### src/rtl/tiny_pkg.sv
// Shared types for the tiny_core CPU: opcode set, FSM states, register index.
// Latency: none, declarations only.
// Backpressure: none, declarations only.
package tiny_pkg;

    // Upper nibble of every instruction byte
    typedef enum logic [3:0] {
        OP_NOP = 4'h0,
        OP_LDI = 4'h1,
        OP_MOV = 4'h2,
        OP_ADD = 4'h3,
        OP_SUB = 4'h4,
        OP_AND = 4'h5,
        OP_OR  = 4'h6,
        OP_XOR = 4'h7,
        OP_NOT = 4'h8,
        OP_LD  = 4'h9,
        OP_ST  = 4'hA,
        OP_OUT = 4'hB,
        OP_IN  = 4'hC,
        OP_JMP = 4'hD,
        OP_JZ  = 4'hE,
        OP_HLT = 4'hF
    } opcode_e;

    typedef enum logic [2:0] {
        S_FETCH,
        S_EXEC,
        S_IMM,
        S_IMMX,
        S_LOAD,
        S_LOADW,
        S_STORE,
        S_HALT
    } state_e;

    typedef logic [1:0] reg_idx_t;

    localparam logic [7:0] PC_RESET = 8'h00;

endpackage

### src/rtl/tiny_core.sv
// 8-bit multi-cycle CPU: four registers, shared bus to code/data memories, output latch.
// Latency: 2 cycles for register/IO/NOP, 3 for ST, 4 for LD/LDI/JMP/JZ.
// Backpressure: none; memories are assumed to answer in exactly one cycle.
module tiny_core (
    input  logic       clk,
    input  logic       nreset,
    output logic       read,
    output logic       write,
    output logic [7:0] wdata,
    input  logic [7:0] rdata,
    output logic [7:0] addr,
    output logic       ramsel,
    output logic [7:0] out,
    input  logic [7:0] in
);

    import tiny_pkg::*;

    state_e     state_q, state_d;
    logic [7:0] pc_q, pc_d;
    logic [7:0] ir_q, ir_d;
    logic [7:0] out_q, out_d;
    logic [7:0] regs_q [4];
    logic [7:0] regs_d [4];

    // EXEC decodes the byte arriving on rdata; later states use the latched ir
    opcode_e    ex_op, ir_op;
    reg_idx_t   ex_rd, ex_rs, ir_rd, ir_rs;
    logic [7:0] pc_inc;

    assign ex_op  = opcode_e'(rdata[7:4]);
    assign ex_rd  = rdata[3:2];
    assign ex_rs  = rdata[1:0];
    assign ir_op  = opcode_e'(ir_q[7:4]);
    assign ir_rd  = ir_q[3:2];
    assign ir_rs  = ir_q[1:0];
    assign pc_inc = pc_q + 8'd1;
    assign out    = out_q;

    // Next-state, program counter, register file and ALU
    always_comb begin
        state_d = state_q;
        pc_d    = pc_q;
        ir_d    = ir_q;
        out_d   = out_q;
        regs_d  = regs_q;
        case (state_q)
            S_FETCH: state_d = S_EXEC;
            S_EXEC: begin
                ir_d    = rdata;
                pc_d    = pc_inc;
                state_d = S_FETCH;
                case (ex_op)
                    OP_NOP: ;
                    OP_LDI, OP_JMP, OP_JZ: state_d = S_IMM;
                    OP_MOV: regs_d[ex_rd] = regs_q[ex_rs];
                    OP_ADD: regs_d[ex_rd] = regs_q[ex_rd] + regs_q[ex_rs];
                    OP_SUB: regs_d[ex_rd] = regs_q[ex_rd] - regs_q[ex_rs];
                    OP_AND: regs_d[ex_rd] = regs_q[ex_rd] & regs_q[ex_rs];
                    OP_OR:  regs_d[ex_rd] = regs_q[ex_rd] | regs_q[ex_rs];
                    OP_XOR: regs_d[ex_rd] = regs_q[ex_rd] ^ regs_q[ex_rs];
                    OP_NOT: regs_d[ex_rd] = ~regs_q[ex_rd];
                    OP_LD:  state_d = S_LOAD;
                    OP_ST:  state_d = S_STORE;
                    OP_OUT: out_d = regs_q[ex_rd];
                    OP_IN:  regs_d[ex_rd] = in;
                    OP_HLT: state_d = S_HALT;
                endcase
            end
            S_IMM: state_d = S_IMMX;
            S_IMMX: begin
                // A taken jump overrides the post-immediate increment
                pc_d    = pc_inc;
                state_d = S_FETCH;
                case (ir_op)
                    OP_LDI:  regs_d[ir_rd] = rdata;
                    OP_JMP:  pc_d = rdata;
                    OP_JZ: begin
                        if (regs_q[ir_rd] == 8'h00) begin
                            pc_d = rdata;
                        end
                    end
                    default: ;
                endcase
            end
            S_LOAD:  state_d = S_LOADW;
            S_LOADW: begin
                regs_d[ir_rd] = rdata;
                state_d       = S_FETCH;
            end
            S_STORE: state_d = S_FETCH;
            S_HALT:  state_d = S_HALT;
        endcase
    end

    // Bus drive decoded from the current state; reset forces an idle bus so an
    // interrupted STORE never writes
    always_comb begin
        read   = 1'b0;
        write  = 1'b0;
        addr   = pc_q;
        ramsel = 1'b0;
        wdata  = 8'h00;
        if (nreset) begin
            addr = 8'h00;
        end else begin
            case (state_q)
                S_FETCH, S_IMM: read = 1'b1;
                S_LOAD: begin
                    addr   = regs_q[ir_rs];
                    ramsel = 1'b1;
                    read   = 1'b1;
                end
                S_LOADW: ramsel = 1'b1;
                S_STORE: begin
                    addr   = regs_q[ir_rs];
                    wdata  = regs_q[ir_rd];
                    ramsel = 1'b1;
                    write  = 1'b1;
                end
                default: ;
            endcase
        end
    end

    // Architectural state with synchronous active-high reset
    always_ff @(posedge clk) begin
        if (nreset) begin
            state_q <= S_FETCH;
            pc_q    <= PC_RESET;
            ir_q    <= 8'h00;
            out_q   <= 8'h00;
            for (int i = 0; i < 4; i++) begin
                regs_q[i] <= 8'h00;
            end
        end else begin
            state_q <= state_d;
            pc_q    <= pc_d;
            ir_q    <= ir_d;
            out_q   <= out_d;
            regs_q  <= regs_d;
        end
    end

endmodule

### config.mk
export PLATFORM = asap7
export DESIGN_NAME = tiny_core
export DESIGN_NICKNAME = d
export VERILOG_FILES = /design/src/rtl/tiny_pkg.sv /design/src/rtl/tiny_core.sv
export SDC_FILE = /design/constraint.sdc
export NUM_CORES = 1
export LEC_CHECK = 0
export BUFFER_PORTS_ARGS = -buffer_cell BUFx2_ASAP7_75t_R
export CELL_PAD_IN_SITES_DETAIL_PLACEMENT = 1
export CELL_PAD_IN_SITES_GLOBAL_PLACEMENT = 1
export CORE_ASPECT_RATIO = 0.75
export CORE_UTILIZATION = 53
export CORNER = TC
export CTS_BUF_LIST = BUFx8_ASAP7_75t_R
export DETAILED_ROUTE_END_ITERATION = 6
export PLACE_DENSITY = 0.89
export SYNTH_ARGS = -nofsm -noshare
export SYNTH_HDL_FRONTEND = slang
export SYNTH_SLANG_ARGS = --single-unit
### constraint.sdc
# times in ps, capacitances in fF
create_clock -name clk -period 1147 [get_ports clk]
set_input_delay 114.7 -clock clk [delete_from_list [all_inputs] [get_ports clk]]
set_output_delay 114.7 -clock clk [all_outputs]
set_load 2 [all_outputs]
==> results of run 1 <==
[power by group through the flow]
stage | clock [uW] | sequential (uW) | combinational (uW)
4_1_cts | 60.0 | 71.3 | 98.5
3_3_place_gp | 0 | 73.2 | 96.6
6_report | 60.6 | 71.5 | 101
2_1_floorplan | 0 | 70.2 | 90.0
3_5_place_dp | 0 | 73.3 | 98.2
5_1_grt | 62.4 | 71.5 | 103
[flip-flops by register name (all words and copies together), names as in the netlist]
register / cells
ir_q: 8
out: 8
pc_q: 8
regs_q: 32
state_q: 3
[worst max-delay path: cells and delay by family]
family / cells / cell delay (ps)
compound gates: 6 / 210
buf+inv: 2 / 153
simple gates: 2 / 70
fa+ha+maj: 1 / 36
[layout make-up]
cell class / count / area [um^2] / area share [%]
clock inverters: 7 / 0.6415 / 0.5514
repair buffers: 48 / 3.558 / 3.058
inverters: 75 / 3.324 / 2.857
multi-input cells: 823 / 87.29 / 75.03
clock buffers: 9 / 1.575 / 1.354
well taps: 94 / 2.741 / 2.356
flip-flops and latches: 59 / 17.20 / 14.79
[metal layers]
metal	share of wire [%]	vias to the layer above
M6	0.16	2
M1	-	3799
M4	19	109
M3	44	1238
M7	0.026	-
M5	2.4	10
M2	34	5890
[per-stage QoR]
stage	setup slack, ps	hold slack, ps	power [uW]	area, um^2
global route	594.4	63.39	237.2	116.3
global placement	563.2	58.15	169.8	114.1
floorplan	688.2	56.38	160.2	115.4
detailed placement	556.0	59.74	171.4	114.1
CTS	611.7	60.73	229.8	116.3
finish	595.9	61.47	233.0	116.3
[cell families after synthesis]
| group | Yosys count | share of synthesized area [%] |
|---|---|---|
| adders and majority gates | 7 | 0.7961 |
| buffers and inverters | 165 | 9.439 |
| xor gates and xnor gates | 20 | 2.818 |
| and+or+nand+nor | 371 | 29.29 |
| AOI/OAI and AO/OA | 425 | 42.75 |
| DFF | 59 | 14.91 |
[worst max-delay path by stage]
stage	start	endpoint	slack [ps]	depth (start not counted)
3_3_place_gp	rdata[1]	regs_q[23]	563	11
4_1_cts	rdata[3]	regs_q[23]	612	11
5_1_grt	rdata[3]	regs_q[23]	594	11
6_report	rdata[3]	regs_q[23]	596	11
2_1_floorplan	rdata[3]	regs_q[6]	688	13
3_5_place_dp	rdata[3]	regs_q[23]	556	11
[placed cells by master, fill, tap and decap left out, drive strengths merged, types with 4 or more instances in the layout]
cell type / netlist / final
MAJ: 7 / 7
XNOR2: 17 / 17
OAI21: 9 / 9
AOI211: 12 / 12
INV: 75 / 82
AND4: 8 / 8
NOR3: 4 / 4
OR3: 52 / 52
AO211: 13 / 13
AND5: 5 / 5
AO22: 10 / 10
OA21: 58 / 58
AOI21: 25 / 25
AO32: 21 / 21
OA211: 114 / 114
AO221: 40 / 40
OR2: 23 / 23
DFFHQN: 59 / 59
BUF: 90 / 57
AND3: 37 / 37
NOR2: 34 / 34
NAND2: 96 / 96
OR5: 4 / 4
AO21: 114 / 114
AND2: 88 / 88
OR4: 19 / 19
[cell usage after synthesis, types with 34 or more instances]
master | number | area, um^2
OA211x2 | 114 | 13.30
AO21x1 | 113 | 9.885
NAND2x1 | 94 | 8.223
AND2x2 | 86 | 7.523
BUFx2 | 75 | 5.468
INVx1 | 72 | 3.149
DFFHQNx1 | 59 | 17.20
OA21x2 | 58 | 5.919
OR3x1 | 52 | 4.549
AO221x1 | 39 | 5.686
AND3x1 | 37 | 3.237
NOR2x1 | 34 | 2.974
==> metrics.md, run 1 <==
| Metric | Value |
|---|---|
| Antenna diodes | `0` |
| CP max stage delay | `about 83 ps` |
| WL M2 | `~1300 um` |
| DRC Markers | `0` |
| M4 wire length | `721 um` |
| Hold-fix buffers, CTS | `0` |
| R2r setup slk | `between 600 and 700 ps` |
| Htree depth | `3` |
| Clock network fraction of total power | `a little over a quarter` |
| Max VDD drop | `roughly 600 uV` |
| M2 track demand over resource | `between 30% and 40%` |
| Yosys warns | `1` |
| Core Region | `between 200 and 250 um^2` |
| Clk slew on worst S/H paths | `between 15 and 20 ps` |
| GRT Util Overall | `between 15 and 20%` |
| Initial DRC count | `462` |
| Avg WL per Cell | `approximately 3.4 um` |
| Period utilisation layout | `between 40 and 50%` |
| WL M3 | `1702 um` |
| Grt M4 use | `approximately 6.8%` |
| Slew Viols, Final | `0` |
| Fraction of registers with async set/reset | `0%` |
| Top-Level Pins | `between 40 and 50` |
| Hold path cells | `1` |
| Critical Path Source Type | `primary input` |
| Die H | `about 15 um` |
| CTS tree | `built` |
| Via density | `between 9 and 10` |
| GR Util M3 | `30.95%` |
| DR vias | `between 10k and 15k` |
| Max Clock Freq | `roughly 1.8 GHz` |
| Dominant synthesized flop cell | `DFFHQNx1` |
| Port Buffers | `between 40 and 50` |
| Slew HR | `between 30% and 40%` |
| # rows | `47` |
| Final WL | `3835 um` |
| Share of post-route cells with drive strength above 1 | `around two fifths` |
| Vias in the first global route | `9494` |
| Register share of total power | `30.7%` |
| Fillers | `around 1.6k` |
| Reg2Reg Capture Point | `pc_q[1]` |
| Crit path time final | `~550 ps` |
| Syn_nets | `1065` |
| Detail Placement HPWL | `between 2000 and 3000 um` |
| Cell Chain, Critical Path | `BUFx2 -> INVx2 -> AOI211x1 -> AO221x1 -> MAJx2 -> AO221x2 -> AND5x1 -> OR4x1 -> AO22x2 -> AO221x1 -> AO32x1` |
| Final nets | `1034` |
| Starting Density | `approximately 53%` |
| Crit path max fanout | `44` |
| ANT nets after route | `0` |
| CP arrival | `between 600 and 700 ps` |
| Crit. End Element | `register` |
| CTS Buf Count | `9` |
| CP max stage cell | `INVx2` |
| Drt first pass iters | `4` |
| Clock buffer depth | `2` |
| Post-CTS Setup Bufs | `0` |
| Hold_sp | `pc_q[7]` |
| PwrDens | `2003 mW/mm^2` |
| Die Area | `roughly 280 um^2` |
| Status | `completed` |
| Synth-to-layout area growth | `0.8216%` |
| Seq/Total Area, Yosys | `14.91%` |
| Final Util | `between 50 and 60%` |
| HP Class | `register to register` |
| FF-to-FF path depth | `10` |
| Post-CTS Resized | `0` |
| Setup TNS | `0 ps` |
| Syn_area_per_cell | `between 0.1 and 0.15 um^2` |
| Number of hold violations in the final report | `0` |
| Most used cell, CP | `AO221x1` |
| Mapped Area | `~120 um^2` |
| Placed Instances | `1099` |
| Largest net degree at the start of global routing | `between 60 and 70` |
| Clock skew | `approximately 3.7 ps` |
| Worst-Skew Late Latency | `about 57 ps` |
| Reg2reg start | `ir_q[2]` |
| Yosys reg bits | `59` |
| RSZ-0062 raised after global routing | `false` |
| Post-Syn Instances | `about 1.0k` |
| Critical path class | `primary input to register` |
| First-pass GRT wire length | `5547 um` |
| Max-cap violation count | `0` |
| Hold Path End | `pc_q[7]` |
| CTS Sinks | `between 50 and 60` |
| Leakage Power | `between 0.1 and 0.15 uW` |
| Switching Fraction | `between 40% and 50%` |
| GR Overflow Total | `0` |
| Slew @ Worst Pin | `roughly 220 ps` |
| Grt peak-use layer | `M2` |
| # setup viols final | `0` |
| Worst EP required | `around 1200 ps` |
| Psw | `93.45 uW` |
| Internal power | `139.4 uW` |
| Clock root cell | `BUFx8` |
| Yosys cell types | `44` |
| Die Span X | `~19 um` |
| Finished Layout Cells | `about 1.1k` |
| Routability cong. | `roughly 0.65` |
| Combinational share of power | `~43%` |
(Power assumes the default switching activity.)
==> run 2: changes to the inputs <==
CORE_UTILIZATION = 50   (was 53)
PLACE_DENSITY = 0.85   (was 0.89)
clock period = 575 ps   (was 1147 ps; I/O delays follow)
==> run 2 against run 1 <==
Net effect: setup slack worse by 520 ps; die area up 5.3%; clock-buffer cell count unchanged; sequential power up 100%; flip-flop and latch count unchanged; critical path depth down 1; clock skew up 0.41 ps; register-to-register slack worse by 580 ps.
==> metrics.md, run 2 (synthesis gave the netlist of run 1 again) <==
| Metric | Value |
|---|---|
| CP arrival | `~540 ps` |
| Antenna diodes | `0` |
| # setup viols final | `0` |
| Final Util | `between 50% and 60%` |
| Die H | `between 15 and 20 um` |
| Htree depth | `3` |
| Clock root cell | `BUFx8` |
| Cell Chain, Critical Path | `INVx1 -> OA211x2 -> OR4x1 -> OR4x1 -> AO21x1 -> INVx1 -> OR3x1 -> OA21x2 -> OA22x2 -> NOR2x1` |
| Final WL | `3845 um` |
| Slew @ Worst Pin | `between 200 and 300 ps` |
| Clk slew on worst S/H paths | `about 19 ps` |
| Max-cap violation count | `0` |
| WL M2 | `between 1000 and 1500 um` |
| CP delay by family, top | `compound AO/OA/AOI/OAI gates` |
| Design area | `118.4 um^2` |
| HP Class | `primary input to register` |
| Seq. cell area | `approximately 17 um^2` |
| First-pass GRT wire length | `5607 um` |
| # rows | `48` |
| Commonest non-fill, non-tap cells in the layout | `114 x OA211x2, 113 x AO21x1, 94 x NAND2x1` |
| Slew Viols, Final | `0` |
| Hold-fix buffers, CTS | `0` |
| Crit. End Element | `register` |
| Period utilisation layout | `roughly 86%` |
| Synth-to-layout area growth | `2.641%` |
| Slew HR | `14.31%` |
| GRT Util Overall | `between 10% and 20%` |
| Avg WL per Cell | `between 3 and 4 um` |
| Top-Level Pins | `45` |
| DR vias | `about 11k` |
| WL M3 | `approximately 1700 um` |
| Largest net degree at the start of global routing | `46` |
| Max reg flops | `32` |
| Setup ws final | `just over 80 ps` |
| Die Area | `296.2 um^2` |
| Multi-input logic area | `87.29 um^2` |
| Post-CTS Resized | `0` |
| Leakage Power | `0.1142 uW` |
| Max VDD drop | `1594 uV` |
| Port Buffers | `44` |
| Die Span X | `19.54 um` |
| Critical Path Source Type | `register` |
| Critical path class | `register to register` |
| CTS Buf Count | `9` |
| Post-CTS Setup Bufs | `0` |
| Core Region | `between 200 and 250 um^2` |
| Dpl cell area | `about 120 um^2` |
| Largest Register | `regs_q` |
| Routability cong. | `about 0.67` |
| Worst-Skew Late Latency | `about 56 ps` |
| Final nets | `between 1k and 1.5k` |
| Worst EP required | `626 ps` |
| RSZ-0062 raised after global routing | `false` |
| Max Clock Freq | `2.024 GHz` |
| CP max stage delay | `~83 ps` |
| CTS tree | `built` |
| Worst slack, placed | `roughly 68 ps` |
| DRC Markers | `0` |
| Initial DRC count | `about 350` |
| Setup TNS | `0 ps` |
| Commonest non-fill, non-tap cell in the layout | `OA211x2` |
| CTS Sinks | `59` |
| Drt first pass iters | `4` |
| Top Metal Used | `M5` |
| CP max stage cell | `DFFHQNx1` |
| Status | `completed` |
| Clock skew | `slightly above 4 ps` |
| Clock buffer depth | `2` |
| Detail Placement HPWL | `~2800 um` |
| GR Overflow Total | `0` |
| ANT nets after route | `0` |
| Crit path max fanout | `12` |
| Share of post-route cells with drive strength above 1 | `between 30% and 40%` |
| PwrDens | `3985 mW/mm^2` |
| Number of hold violations in the final report | `0` |
| Fillers | `1688` |
| Crit path time final | `494.1 ps` |
| Via density | `between 9 and 10` |
| Vias in the first global route | `between 9k and 10k` |
| Starting Density | `roughly half` |
| Buf/Inv on CP | `2` |
| M4 wire length | `between 700 and 800 um` |
[run 2: through the flow]
step	hold WS [ps]	total power, uW	std cells
finish	41.88	471.9	1136
global route	42.57	482.0	1136
detailed placement	60.34	345.1	1120
floorplan	56.38	319.4	1047
CTS	41.51	466.5	1136
global placement	58.10	343.1	1120
[run 2: worst reg2reg max path, stage delays in order, from the launching register on]
cell and delay, ps:
DFFHQNx1 83, INVx1 53, OA211x2 61, OR4x1 41, OR4x1 50, AO21x1 56, INVx1 58, OR3x1 31
OA21x2 23, OA22x2 24, NOR2x1 9
[run 2: final timing paths]
check	from	to	slack [ps]	depth (start not counted)
max	ir_q[2]	pc_q[1]	81	10
min reg2reg	pc_q[7]	pc_q[7]	60	1
min	nreset	pc_q[6]	42	2
max reg2reg	ir_q[2]	pc_q[1]	81	10
[run 2: layout make-up]
type | count | share of cell area [%]
inverters | 75 | 2.807
multi-input cells | 823 | 73.70
clock buffers | 9 | 1.330
well taps | 96 | 2.364
clock inverters | 7 | 0.8125
flip-flops and latches | 59 | 14.53
repair buffers | 67 | 4.456
[run 2: per-layer routing]
metal	global-route usage (%)	vias to the layer above
M7	0	-
M6	0	0
M5	1.515	0
M4	8.646	55
M3	28.09	1131
M2	36.61	5922
M1	-	3838
[run 2: where the power goes]
| group | internal, uW | total, uW | switching, uW |
|---|---|---|---|
| clock network | 61.2 | 125 | 64.2 |
| registers | 131 | 144 | 13.1 |
| logic | 90.3 | 203 | 112 |
| total | 282 | 472 | 190 |
